File: src/rtl/hard_mem_1rw_req_ctrl_pkg.sv
// Shared definitions for the 1RW hard-SRAM request controller.
//   ctrl_state_e : controller state (zero-fill sweep, then live operation)
//   BYTE_WIDTH   : width of one SRAM byte lane / macro
package hard_mem_1rw_req_ctrl_pkg;

    typedef enum logic [0:0] {
        ST_INIT = 1'b0,
        ST_RUN  = 1'b1
    } ctrl_state_e;

    localparam int BYTE_WIDTH = 8;

endpackage

File: src/rtl/hard_mem_1rw_req_ctrl_resp_fifo.sv
// Read-response FIFO for the 1RW SRAM request controller.
// Ports:
//   clk_i, reset_n_i : clock, asynchronous active-low reset
//   v_i, data_i      : push strobe and data (SRAM read data)
//   v_o, data_o      : head valid and head data (zero while empty)
//   yumi_i           : consumer pops the head (ignored while empty)
//   count_o          : current occupancy, used by the controller's credit logic
// A push on a full FIFO is only legal together with a pop; the controller's
// credit accounting guarantees this.
module hard_mem_resp_fifo #(
    parameter int DEPTH_P  = 2,
    parameter int WIDTH_P  = 32,
    parameter int CNT_W_P  = $clog2(DEPTH_P + 1)
) (
    input  logic               clk_i,
    input  logic               reset_n_i,
    input  logic               v_i,
    input  logic [WIDTH_P-1:0] data_i,
    output logic               v_o,
    output logic [WIDTH_P-1:0] data_o,
    input  logic               yumi_i,
    output logic [CNT_W_P-1:0] count_o
);

    localparam int PTR_W = (DEPTH_P > 1) ? $clog2(DEPTH_P) : 1;

    logic [WIDTH_P-1:0] mem_r [DEPTH_P];
    logic [PTR_W-1:0]   wr_ptr_r;
    logic [PTR_W-1:0]   rd_ptr_r;
    logic [CNT_W_P-1:0] count_r;
    logic               push_s;
    logic               pop_s;

    // Pointers wrap explicitly so non-power-of-two depths work.
    function automatic logic [PTR_W-1:0] ptr_inc(input logic [PTR_W-1:0] p);
        if (p == PTR_W'(DEPTH_P - 1)) begin
            return {PTR_W{1'b0}};
        end else begin
            return p + PTR_W'(1);
        end
    endfunction

    // Push/pop qualification.
    always_comb begin
        push_s = v_i;
        pop_s  = yumi_i & (count_r != {CNT_W_P{1'b0}});
    end

    // Entry storage, cleared on reset so no stale response survives.
    always_ff @(posedge clk_i or negedge reset_n_i) begin
        if (!reset_n_i) begin
            for (int i = 0; i < DEPTH_P; i++) begin
                mem_r[i] <= {WIDTH_P{1'b0}};
            end
        end else if (push_s) begin
            mem_r[wr_ptr_r] <= data_i;
        end
    end

    // Read/write pointers and occupancy.
    always_ff @(posedge clk_i or negedge reset_n_i) begin
        if (!reset_n_i) begin
            wr_ptr_r <= {PTR_W{1'b0}};
            rd_ptr_r <= {PTR_W{1'b0}};
            count_r  <= {CNT_W_P{1'b0}};
        end else begin
            if (push_s) begin
                wr_ptr_r <= ptr_inc(wr_ptr_r);
            end
            if (pop_s) begin
                rd_ptr_r <= ptr_inc(rd_ptr_r);
            end
            case ({push_s, pop_s})
                2'b10:   count_r <= count_r + CNT_W_P'(1);
                2'b01:   count_r <= count_r - CNT_W_P'(1);
                default: count_r <= count_r;
            endcase
        end
    end

    // Head presentation; data reads as zero while empty.
    always_comb begin
        v_o     = (count_r != {CNT_W_P{1'b0}});
        count_o = count_r;
        if (v_o) begin
            data_o = mem_r[rd_ptr_r];
        end else begin
            data_o = {WIDTH_P{1'b0}};
        end
    end

endmodule

File: src/rtl/hard_mem_1rw_req_ctrl.sv
// Request-side controller for a byte-masked 1RW hard SRAM.
// Ports:
//   clk_i, reset_n_i        : clock, asynchronous active-low reset
//   v_i/w_i/addr_i/data_i/mask_i/ready_o : core request (valid/ready)
//   v_o/data_o/yumi_i       : read response (valid/yumi), in request order
//   init_done_o             : zero-fill complete, controller live
//   mem_v_n_o/mem_w_n_o     : SRAM select / write enable, active low
//   mem_addr_o/mem_data_o/mem_mask_o/mem_data_i : SRAM address, data, lane mask
// Requests are issued to the SRAM combinationally in the handshake cycle; read
// data returns one cycle later and is captured into a small response FIFO.
module hard_mem_1rw_req_ctrl
    import hard_mem_1rw_req_ctrl_pkg::*;
#(
    parameter int ADDR_WIDTH_P = 10,
    parameter int DATA_WIDTH_P = 32,
    parameter int MASK_WIDTH_P = DATA_WIDTH_P / BYTE_WIDTH,
    parameter int RESP_DEPTH_P = 2,
    parameter int INIT_ZERO_P  = 1
) (
    input  logic                    clk_i,
    input  logic                    reset_n_i,
    input  logic                    v_i,
    input  logic                    w_i,
    input  logic [ADDR_WIDTH_P-1:0] addr_i,
    input  logic [DATA_WIDTH_P-1:0] data_i,
    input  logic [MASK_WIDTH_P-1:0] mask_i,
    output logic                    ready_o,
    output logic                    v_o,
    output logic [DATA_WIDTH_P-1:0] data_o,
    input  logic                    yumi_i,
    output logic                    init_done_o,
    output logic                    mem_v_n_o,
    output logic                    mem_w_n_o,
    output logic [ADDR_WIDTH_P-1:0] mem_addr_o,
    output logic [DATA_WIDTH_P-1:0] mem_data_o,
    output logic [MASK_WIDTH_P-1:0] mem_mask_o,
    input  logic [DATA_WIDTH_P-1:0] mem_data_i
);

    localparam int DEPTH  = 1 << ADDR_WIDTH_P;
    localparam int INIT_W = ADDR_WIDTH_P + 1;
    localparam int CNT_W  = $clog2(RESP_DEPTH_P + 1);
    localparam ctrl_state_e RESET_STATE = (INIT_ZERO_P != 0) ? ST_INIT : ST_RUN;

    ctrl_state_e       state_r;
    ctrl_state_e       state_n_s;
    logic [INIT_W-1:0] init_cnt_r;
    logic              rd_pend_r;
    logic [CNT_W-1:0]  fifo_count_s;
    logic [CNT_W:0]    occ_s;
    logic              issue_s;
    logic              fifo_yumi_s;

    // Controller state register.
    always_ff @(posedge clk_i or negedge reset_n_i) begin
        if (!reset_n_i) begin
            state_r <= RESET_STATE;
        end else begin
            state_r <= state_n_s;
        end
    end

    // Next state: leave the sweep once the last word has been written.
    always_comb begin
        state_n_s = state_r;
        case (state_r)
            ST_INIT: begin
                if (init_cnt_r == INIT_W'(DEPTH - 1)) begin
                    state_n_s = ST_RUN;
                end else begin
                    state_n_s = ST_INIT;
                end
            end
            ST_RUN:  state_n_s = ST_RUN;
            default: state_n_s = ST_INIT;
        endcase
    end

    // Zero-fill sweep address counter.
    always_ff @(posedge clk_i or negedge reset_n_i) begin
        if (!reset_n_i) begin
            init_cnt_r <= {INIT_W{1'b0}};
        end else if (state_r == ST_INIT) begin
            init_cnt_r <= init_cnt_r + INIT_W'(1);
        end
    end

    // Credit check: entries held plus the read in flight, less a pop happening
    // now, must leave room for one more response. Writes are gated too so the
    // ready path never depends on w_i.
    always_comb begin
        fifo_yumi_s = yumi_i & v_o;
        occ_s       = (CNT_W + 1)'(fifo_count_s) + (CNT_W + 1)'(rd_pend_r)
                    - (CNT_W + 1)'(fifo_yumi_s);
        if (reset_n_i && (state_r == ST_RUN)) begin
            ready_o = (occ_s < (CNT_W + 1)'(RESP_DEPTH_P));
        end else begin
            ready_o = 1'b0;
        end
        issue_s     = v_i & ready_o;
        init_done_o = (state_r == ST_RUN);
    end

    // A read issued this cycle has its data on mem_data_i next cycle.
    always_ff @(posedge clk_i or negedge reset_n_i) begin
        if (!reset_n_i) begin
            rd_pend_r <= 1'b0;
        end else begin
            rd_pend_r <= issue_s & ~w_i;
        end
    end

    // SRAM port mux: idle during reset, sweep writes during INIT, core
    // requests during RUN.
    always_comb begin
        mem_v_n_o  = 1'b1;
        mem_w_n_o  = 1'b1;
        mem_addr_o = {ADDR_WIDTH_P{1'b0}};
        mem_data_o = {DATA_WIDTH_P{1'b0}};
        mem_mask_o = {MASK_WIDTH_P{1'b0}};
        if (!reset_n_i) begin
            mem_v_n_o = 1'b1;
        end else begin
            case (state_r)
                ST_INIT: begin
                    mem_v_n_o  = 1'b0;
                    mem_w_n_o  = 1'b0;
                    mem_addr_o = init_cnt_r[ADDR_WIDTH_P-1:0];
                    mem_data_o = {DATA_WIDTH_P{1'b0}};
                    mem_mask_o = {MASK_WIDTH_P{1'b1}};
                end
                ST_RUN: begin
                    mem_v_n_o  = ~issue_s;
                    mem_w_n_o  = ~w_i;
                    mem_addr_o = addr_i;
                    mem_data_o = data_i;
                    if (w_i) begin
                        mem_mask_o = mask_i;
                    end else begin
                        mem_mask_o = {MASK_WIDTH_P{1'b0}};
                    end
                end
                default: begin
                    mem_v_n_o = 1'b1;
                end
            endcase
        end
    end

    hard_mem_resp_fifo #(
        .DEPTH_P (RESP_DEPTH_P),
        .WIDTH_P (DATA_WIDTH_P),
        .CNT_W_P (CNT_W)
    ) u_resp_fifo (
        .clk_i     (clk_i),
        .reset_n_i (reset_n_i),
        .v_i       (rd_pend_r),
        .data_i    (mem_data_i),
        .v_o       (v_o),
        .data_o    (data_o),
        .yumi_i    (fifo_yumi_s),
        .count_o   (fifo_count_s)
    );

endmodule
File: config.mk
export PLATFORM = asap7
export DESIGN_NAME = hard_mem_1rw_req_ctrl
export DESIGN_NICKNAME = d
export VERILOG_FILES = /design/src/rtl/hard_mem_1rw_req_ctrl_pkg.sv /design/src/rtl/hard_mem_1rw_req_ctrl_resp_fifo.sv /design/src/rtl/hard_mem_1rw_req_ctrl.sv
export SDC_FILE = /design/constraint.sdc
export NUM_CORES = 1
export LEC_CHECK = 0
export BUFFER_PORTS_ARGS = -buffer_cell BUFx2_ASAP7_75t_R
export CAP_MARGIN = 20
export CORE_ASPECT_RATIO = 0.75
export CORE_UTILIZATION = 30
export CORNER = TC
export DETAILED_ROUTE_END_ITERATION = 8
export PLACE_DENSITY = 0.54
export SETUP_SLACK_MARGIN = 5.0
export SYNTH_ARGS = -nofsm -noshare
export SYNTH_HDL_FRONTEND = slang
export SYNTH_SLANG_ARGS = --single-unit
File: constraint.sdc
# times in ps, capacitances in fF
create_clock -name clk_i -period 241 [get_ports clk_i]
set_input_delay 36.15 -clock clk_i [delete_from_list [all_inputs] [get_ports clk_i]]
set_output_delay 36.15 -clock clk_i [all_outputs]
set_load 10 [all_outputs]
==> results of run 1 <==
stage by stage:
step                setup WS [ps]  power [mW]  instances  TNS, ps
floorplan                    2.29       0.351        547        0
global placement            -3.15       0.400        797    -4.60
detailed placement          -3.28       0.402        797    -34.6
CTS                         -66.0       0.681        852    -4572
global route                -75.7       0.704        856    -5481
finish                      -62.3       0.674        856    -4444
state kept, by name, summed over array words and instances (netlist names):
register              cells
init_cnt_r               11
init_done_o               1
rd_pend_r                 1
u_resp_fifo.count_o       2
u_resp_fifo.mem_r        64
u_resp_fifo.rd_ptr_r      1
u_resp_fifo.wr_ptr_r      1
routing by layer:
layer / track usage / wire, um
M7: 0 / 0
M6: 0 / 0
M5: 0.0248 / 69
M4: 0.0481 / 228
M3: 0.145 / 771
M2: 0.159 / 661
worst reg2reg max path, stage delays in order, from the launching register on:
cell and delay, ps:
DFFASRHQNx1 71, INVx3 27, BUFx6f 34, OR3x1 37, OR4x1 40, XNOR2x2 30
Yosys cell counts (all sizes together):
cell type,number
AND2,21
AND3,35
AO21,72
AOI21,1
BUF,36
DFFASRHQN,81
INV,48
NAND2,40
NOR2,64
OA21,8
OA211,32
OAI21,5
OR3,6
OR4,3
OR5,2
TIEHI,1
XNOR2,11
XOR2,1
placed cells by master, fill, tap and decap left out, types with 2 or more instances in the layout:
cell | synthesis | routed
AND2x2 | 21 | 21
AND3x4 | 0 | 30
OA211x2 | 32 | 32
OR5x1 | 2 | 2
DFFASRHQNx1 | 81 | 81
BUFx6f | 0 | 63
AND3x1 | 35 | 4
NAND2x1 | 40 | 36
BUFx12f | 0 | 32
BUFx2 | 31 | 117
BUFx10 | 0 | 3
TIEHIx1 | 1 | 81
OR3x1 | 6 | 6
XNOR2x1 | 2 | 2
BUFx4 | 0 | 10
INVx1 | 48 | 47
XNOR2x2 | 9 | 9
BUFx16f | 0 | 2
OA21x2 | 8 | 8
AO21x1 | 72 | 72
NOR2x1 | 64 | 64
OAI21x1 | 5 | 5
BUFx4f | 0 | 2
OR4x1 | 3 | 3
NAND2x2 | 0 | 4
BUFx3 | 5 | 22
final cells by class:
type                            instances  share of cell area
Timing Repair Buffer                  240               0.290
Tap cell                               92              0.0262
Tie cell                               81              0.0346
Sequential cell                        81               0.299
Multi-Input combinational cell        301               0.315
Clock buffer                           13              0.0141
Inverter                               48              0.0208
power groups by stage:
stage	registers [mW]	logic, mW	clock network, mW
after floorplan	0.231	0.120	0
after global placement	0.232	0.167	0
after detailed placement	0.233	0.169	0
after CTS	0.224	0.220	0.237
after global routing	0.224	0.231	0.248
final	0.224	0.219	0.230
timing repair:
item                       in CTS  in global routing
hold endpoints to repair       64                  0
setup endpoints to repair      85                110
hold buffers                   34                  0
resized for setup             280                 22
cloned                          3                  1
setup buffers                   5                  3
pin swaps                      12                  2
final timing paths:
| check | to | slack [ps] | depth (start not counted) |
|---|---|---|---|
| max in group asynchronous | u_resp_fifo.mem_r[32] | 109 | 3 |
| worst min-delay path | rd_pend_r | 5 | 3 |
| worst min register to register | init_cnt_r[10] | 67 | 2 |
| min in group asynchronous | init_cnt_r[0] | 8 | 2 |
| worst max-delay path | mem_addr_o[8] | -62 | 6 |
| worst max register to register | init_cnt_r[7] | -14 | 5 |
cell families (layout without fill, tap and decap cells):
kind of cell,count (synthesis),in the layout,share of synthesized area
xor gates and xnor gates,12,12,0.0305
other,1,81,0.000682
and+or+nand+nor,171,171,0.235
buffers and inverters,84,301,0.0748
AOI/OAI and AO/OA,118,118,0.180
DFF,81,81,0.479
==> impl_metrics.yaml, run 1 <==
outcome:
  status: "complete, but fails checks"
  violations: "setup timing"
timing:
  setup_ws_ps: -62.3
  period_needed_ps: 303
  hold_violations: 0
  maxSlewHeadroom: 0.364
  finalCritPeriodShare: 1.26
  fmax_mhz: 3300
  rsz0062_at_grt: "yes"
  setup_viol: 85
  worst_slew_pin_slew_ps: 204
  fin_skew_ps: 3.85
  hold_ws_ps: 5.46
  final_max_slew_viol_count: 0
synth:
  syn_area_per_cell_um2: 0.137
  yosysTopAreaCellShare: 0.479
  synth.largest_area_cell: "DFFASRHQNx1"
  yosysSeqAreaShare: 0.479
  synth_cell_types: 20
  synth_area_um2: 64.1
  synthTopCellsByArea: "DFFASRHQNx1 (48%), AO21x1 (9.8%), NOR2x1 (8.7%)"
  syn_inst: 467
  synth-seq-cells: 81
  synth_warnings: 1
drt:
  ant_nets: 0
  drt-pass1-iter-count: 3
  wire_per_inst_um: 2.02
  via_per_inst: 6.17
  drt-initial-drc-count: 108
  wl_um: 1730
  dr_total_vias: 5279
  drcViolationCount: 0
worst_setup_path:
  critPathTopFamily: "buffers and inverters"
  crit_buf_inv: 3
  critical_path_required_ps: 205
  crit_fanout: 6
  crit_path_end_kind: "output port"
  r2r_start: "init_done_o"
  slowest_stage: "DFFASRHQNx1"
  crit_start: "init_done_o"
  slowest_delay_ps: 74
  crit_type: "reg2out"
  critPathLaunchType: "register"
  crit_chain: "INVx3 > BUFx6f > NAND2x2 > OAI21x1 > AND2x2 > BUFx6f"
  cpMostUsedCell: "BUFx6f"
  crit_arrival_ps: 267
clocking:
  cts_tree: "built"
  clkTransAtPathRegs_ps: 22
  cts_buffers: 9
  clk_latency_ps: 64
  h-tree-depth: 3
  clockBufferDepth: 2
  clock_sinks: 81
  cts_root_buf: "BUFx4"
floorplanning:
  ioPinCount: 166
  chipHeight_um: 14.7
  rows: 46
  initial_core_util: 0.306
  core_um2: 209
  die-area_um2: 277
  die_width_um: 18.9
global_routing:
  grt_overflow_total: 0
  grt_pass1_wl_um: 2690
  grt_use_total: 0.0766
  grt_start_max_net_pins: 61
  grt_pass1_vias: 5318
placed_design:
  dp_hpwl_um: 1150
  portBuffers: 165
  place_congestion: 0.571
  placed_area_um2: 86.5
pwr:
  p_per_area_mw_per_mm2: 6570
  combPwrFrac: 0.325
  leakagePower_nw: 121
  power.share.clock: 0.342
  p_sw_mw: 0.253
  intPower_mw: 0.420
  ir_drop_mv: 3.25
  switching_share: 0.376
  p_seq_frac: 0.333
layout:
  nets: 845
  diodes: 0
  seq_area_um2: 30.7
  area_delta_synth_final_pct: 59.9
  multi_input_area_um2: 32.3
  layout-drive-gt1-share: 0.471
  post-route-util: 0.490
  final_area_um2: 103
  fillers: 1000
min_path:
  min_from: "v_i"
  hp-class: "in2reg"
job:
  drv_cap: 0
No activity file was read; power rests on OpenSTA's default activity.
==> inputs of run 2 (changes only) <==
==> constraint.sdc (replaced) <==
# times in ps, capacitances in fF
create_clock -name clk_i -period 241 [get_ports clk_i]
set_input_delay 24.1 -clock clk_i [delete_from_list [all_inputs] [get_ports clk_i]]
set_output_delay 24.1 -clock clk_i [all_outputs]
set_load 10 [all_outputs]
==> run 2 against run 1 <==
  * The run still ends with setup timing unresolved
  * Count of clock-buffer cells in the layout is the same
  * Via count increased by 3.6%
  * Core utilization grew 1.9 points
  * First-iteration DRC count decreased by 14%
  * Maximum frequency is 1.6% higher
  * Sequential share of layout area decreased by 1.1 points
  * Non-clock buffer count rose by 42
  * Flip-flop and latch count unchanged
  * Register-to-register slack better by 2 ps
  * Setup slack better by 4.8 ps
  * Routed wire length up 1.9%
  * Combinational power fell by 12%
==> impl_metrics.yaml, run 2 (synthesized netlist as in run 1, its figures left out) <==
timing:
  fmax_mhz: 3350
  period_needed_ps: 299
  setup_ws_ps: -57.6
  tns_ps: -4181
  maxSlewHeadroom: 0.515
  finalCritPeriodShare: 1.24
  setup_viol: 85
  hold_violations: 0
  fin_skew_ps: 3.49
  worst_slew_pin_slew_ps: 155
  final_max_slew_viol_count: 0
  rsz0062_at_grt: "yes"
worst_setup_path:
  critPathTopFamily: "compound AO/OA/AOI/OAI gates"
  slowest_stage: "DFFASRHQNx1"
  reg2reg_depth: 5
  worstReg2RegEnd: "init_cnt_r[7]"
  crit_fanout: 5
  r2r_start: "init_done_o"
  crit_buf_inv: 1
  crit_path_end_kind: "output port"
  critical_path_required_ps: 217
  crit_arrival_ps: 274
  r2r_setup_slack_ps: -12
  crit_chain: "OA21x2 > AO21x2 > AO21x1 > NAND2x1 > BUFx6f"
  crit_type: "reg2out"
  slowest_delay_ps: 82
  critPathLaunchType: "register"
clocking:
  clk_latency_ps: 65
  cts_buffers: 9
  clockBufferDepth: 2
  cts_root_buf: "BUFx4"
  clkTransAtPathRegs_ps: 25
  cts_tree: "built"
  clock_sinks: 81
  h-tree-depth: 3
global_routing:
  grt_overflow_total: 0
  grt_pass1_wl_um: 2700
  grt_use_total: 0.0764
  grt_pass1_vias: 5401
  grt_start_max_net_pins: 52
drt:
  drt-pass1-iter-count: 3
  routed.top_layer: "M5"
  dr_total_vias: 5468
  drcViolationCount: 0
  drt-m2-wl_um: 677
  wl_m4_um: 164
  ant_nets: 0
  m3WireLength_um: 805
  via_per_inst: 6.07
  drt-initial-drc-count: 93
  wl_um: 1760
  wire_per_inst_um: 1.96
floorplanning:
  rows: 46
  die-area_um2: 277
  core_um2: 209
  die_width_um: 18.9
  ioPinCount: 166
  chipHeight_um: 14.7
  initial_core_util: 0.306
layout:
  finalNonFillerCells: 901
  layout_common_cells: "BUFx2 (152), DFFASRHQNx1 (81), TIEHIx1 (81)"
  layout-drive-gt1-share: 0.506
  final_area_um2: 107
  largest_reg_flops: 64
  fillers: 1007
  regMostFlops: "u_resp_fifo.mem_r"
  nets: 887
  final_common_cell: "BUFx2"
  area_delta_synth_final_pct: 66.2
  diodes: 0
job:
  drv_cap: 0
min_path:
  min_path_cells: 5
  holdPathEnd: "rd_pend_r"
  min_from: "w_i"
  hp-class: "in2reg"
placed_design:
  dp_cells: 790
  place_congestion: 0.531
  post-place-ws_ps: 3.61
  portBuffers: 165
  placed_area_um2: 83.6
  dp_hpwl_um: 1140
outcome:
  violations: "setup timing"
  status: "complete, but fails checks"
pwr:
  ir_drop_mv: 3.05
  leakagePower_nw: 128
  power_mw: 0.669
  p_per_area_mw_per_mm2: 6270
[run 2: final cells by class]
| cell class | instances | area, um^2 | share of cell area |
|---|---|---|---|
| multi-input combinational | 301 | 32.5 | 0.305 |
| tap | 92 | 2.68 | 0.0252 |
| tie | 81 | 3.54 | 0.0332 |
| inverter | 48 | 2.13 | 0.0200 |
| clock buffer | 13 | 1.44 | 0.0135 |
| sequential | 81 | 30.7 | 0.288 |
| clock inverter | 3 | 0.277 | 0.00260 |
| timing repair buffer | 282 | 33.2 | 0.312 |
[run 2: worst max-delay path by stage]
stage,cells after the start,endpoint,slack [ps],start
4_1_cts,5,mem_v_n_o,-58,u_resp_fifo.count_o[0]
3_5_place_dp,4,data_o[18],4,u_resp_fifo.count_o[0]
2_1_floorplan,5,mem_data_o[10],-3,init_done_o
6_report,5,mem_v_n_o,-58,u_resp_fifo.count_o[0]
3_3_place_gp,4,init_done_o,4,init_cnt_r[3]
5_1_grt,5,mem_v_n_o,-71,u_resp_fifo.count_o[0]
[run 2: where the power goes]
group	switching, mW	internal (mW)
Clock	0.139	0.113
Sequential	0.00202	0.222
Combinational	0.119	0.0734
[run 2: through the flow]
stage | hold slack, ps | util
finish | 8.68 | 0.509
global route | 5.96 | 0.509
CTS | 5.04 | 0.500
detailed placement | 46.8 | 0.399
global placement | 46.7 | 0.399
floorplan | 2.94 | -
[run 2: worst reg2reg max path: cells and delay by family (launching register included)]
kind                      cells  stage delay, ps
xor gates and xnor gates      1              30
buffers and inverters         2              53
DFF                           1              73
and+or+nand+nor               2              82
[run 2: routing by layer]
| layer | global-route usage | vias to the layer above |
|---|---|---|
| M1 | - | 2113 |
| M2 | 0.163 | 2912 |
| M3 | 0.149 | 327 |
| M4 | 0.0326 | 116 |
| M5 | 0.0293 | 0 |
| M6 | 0 | 0 |
| M7 | 0 | - |
[run 2: repair_timing]
action                                  4_1_cts  5_1_grt
pin swaps                                     9       14
hold endpoints to repair                     78        0
gates cloned                                  6        3
gates resized for setup                     327       27
setup buffers                                11        7
hold buffers                                 69        0
endpoints found under the setup margin       84       89
==> inputs of run 3 (changes only) <==
--- a/config.mk
+++ b/config.mk
@@ -8,10 +8,10 @@
 export BUFFER_PORTS_ARGS = -buffer_cell BUFx2_ASAP7_75t_R
 export CAP_MARGIN = 20
 export CORE_ASPECT_RATIO = 0.75
-export CORE_UTILIZATION = 30
+export CORE_UTILIZATION = 33
 export CORNER = TC
 export DETAILED_ROUTE_END_ITERATION = 8
-export PLACE_DENSITY = 0.54
+export PLACE_DENSITY = 0.58
 export SETUP_SLACK_MARGIN = 5.0
 export SYNTH_ARGS = -nofsm -noshare
 export SYNTH_HDL_FRONTEND = slang
==> run 3 against run 2 <==
  * Critical path type unchanged
  * Flip-flop and latch count did not move
  * Largest cell class is now multi-input combinational cells
  * Combinational power rose by 12%
  * Clock power rose by 4%
  * Hold slack got worse by 8.9 ps
  * Die area fell by 8.0%
  * Maximum frequency rose by 0.16%
  * The flow finishes with violations (hold timing, setup timing)
  * Design area fell by 1.4%
  * Sequential share of layout area rose by 0.42 points
  * Global-route usage rose by 0.20 points
==> impl_metrics.yaml, run 3 (synthesized netlist as in run 1, its figures left out) <==
layout:
  multi_input_area_um2: 32.3
  seq_area_um2: 30.7
  area_delta_synth_final_pct: 63.9
  nets: 878
  layout-drive-gt1-share: 0.494
  final_area_um2: 105
  largest_reg_flops: 64
  fillers: 934
  regMostFlops: "u_resp_fifo.mem_r"
  layout_common_cells: "BUFx2 (151), DFFASRHQNx1 (81), TIEHIx1 (81)"
  diodes: 0
  final_common_cell: "BUFx2"
  post-route-util: 0.551
clocking:
  cts_tree: "built"
  cts_root_buf: "BUFx4"
  clk_latency_ps: 64
  clockBufferDepth: 2
  clock_sinks: 81
  clkTransAtPathRegs_ps: 24
  cts_buffers: 9
  h-tree-depth: 3
job:
  drv_cap: 0
timing:
  fmax_mhz: 3350
  rsz0062_at_grt: "yes"
  setup_ws_ps: -57.1
  finalCritPeriodShare: 1.24
  hold_violations: 1
  hold_ws_ps: -0.204
  fin_skew_ps: 4.20
  worst_slew_pin_slew_ps: 209
  final_max_slew_viol_count: 0
  setup_viol: 86
  maxSlewHeadroom: 0.346
  period_needed_ps: 298
outcome:
  violations: "hold timing, setup timing"
  status: "complete, but fails checks"
worst_setup_path:
  worstReg2RegEnd: "init_cnt_r[7]"
  endpoint: "mem_addr_o[1]"
  crit_path_end_kind: "output port"
  critPathLaunchType: "register"
  crit_arrival_ps: 274
  r2r_start: "init_done_o"
  crit_start: "init_done_o"
  reg2reg_depth: 6
  r2r_setup_slack_ps: -15
  critical_path_required_ps: 217
  crit_fanout: 5
  crit_type: "reg2out"
floorplanning:
  ioPinCount: 166
  chipHeight_um: 14.1
  initial_core_util: 0.336
  die_width_um: 18.1
  die-area_um2: 255
  rows: 44
  core_um2: 191
drt:
  dr_total_vias: 5588
  drt-pass1-iter-count: 3
  drt-initial-drc-count: 99
  via_per_inst: 6.30
  wl_m4_um: 213
  drcViolationCount: 0
  wire_per_inst_um: 1.95
  m3WireLength_um: 794
  routed.top_layer: "M5"
  ant_nets: 0
  drt-m2-wl_um: 638
  wl_um: 1730
pwr:
  p_per_area_mw_per_mm2: 6670
  ir_drop_mv: 4.21
  power_mw: 0.701
  leakagePower_nw: 124
global_routing:
  grt_use_total: 0.0784
  grt_pass1_wl_um: 2570
  grt_start_max_net_pins: 55
  grt_overflow_total: 0
  grt_pass1_vias: 5302
placed_design:
  place_congestion: 0.522
  portBuffers: 165
  dp_hpwl_um: 1050
  placed_area_um2: 83.2
  post-place-ws_ps: 4.26
min_path:
  hp-class: "in2async"
## run 3: stage by stage
step / instances / TNS [ps]
finish: 887 / -3761
global route: 887 / -4679
CTS: 879 / -3639
detailed placement: 783 / 0
global placement: 783 / 0
floorplan: 547 / -70.0
## run 3: power by group
group | internal (mW) | switching, mW
registers | 0.223 | 0.00121
clock network | 0.125 | 0.137
logic | 0.0875 | 0.128
total | 0.435 | 0.266
## run 3: routing by layer
metal | GRT usage | vias to the layer above
M5 | 0.0235 | 0
M2 | 0.173 | 3017
M3 | 0.145 | 372
M6 | 0 | 0
M4 | 0.0439 | 107
M7 | 0 | -
M1 | - | 2092
## run 3: how the worst min path moves through the flow
stage / startpoint / to / slack, ps
floorplan: reset_n_i / init_cnt_r[0] / 3
global placement: v_i / rd_pend_r / 46
detailed placement: v_i / rd_pend_r / 46
CTS: v_i / rd_pend_r / 5
global route: v_i / rd_pend_r / 4
finish: reset_n_i / init_cnt_r[1] / -0.2
## run 3: area by class of cell
type / instances / share of cell area
sequential: 81 / 0.292
clock buffer: 12 / 0.0146
inverter: 48 / 0.0201
tie: 81 / 0.0337
timing repair buffer: 273 / 0.305
tap: 88 / 0.0244
multi-input combinational: 301 / 0.307
clock inverter: 3 / 0.00236
## run 3: critical path, cell delays in order (launching register included)
cell and delay [ps]:
DFFASRHQNx1 71, INVx2 27, BUFx6f 28, BUFx12f 20, AO21x1 18, AND2x2 21, BUFx6f 22
## run 3: repair_timing
| item | CTS | global route |
|---|---|---|
| gates resized for setup | 273 | 59 |
| cloned | 6 | 4 |
| hold buffers | 68 | 0 |
| pin swaps | 0 | 2 |
| hold endpoints to repair | 91 | 0 |
| setup endpoints to repair | 83 | 86 |
| setup buffers | 7 | 4 |
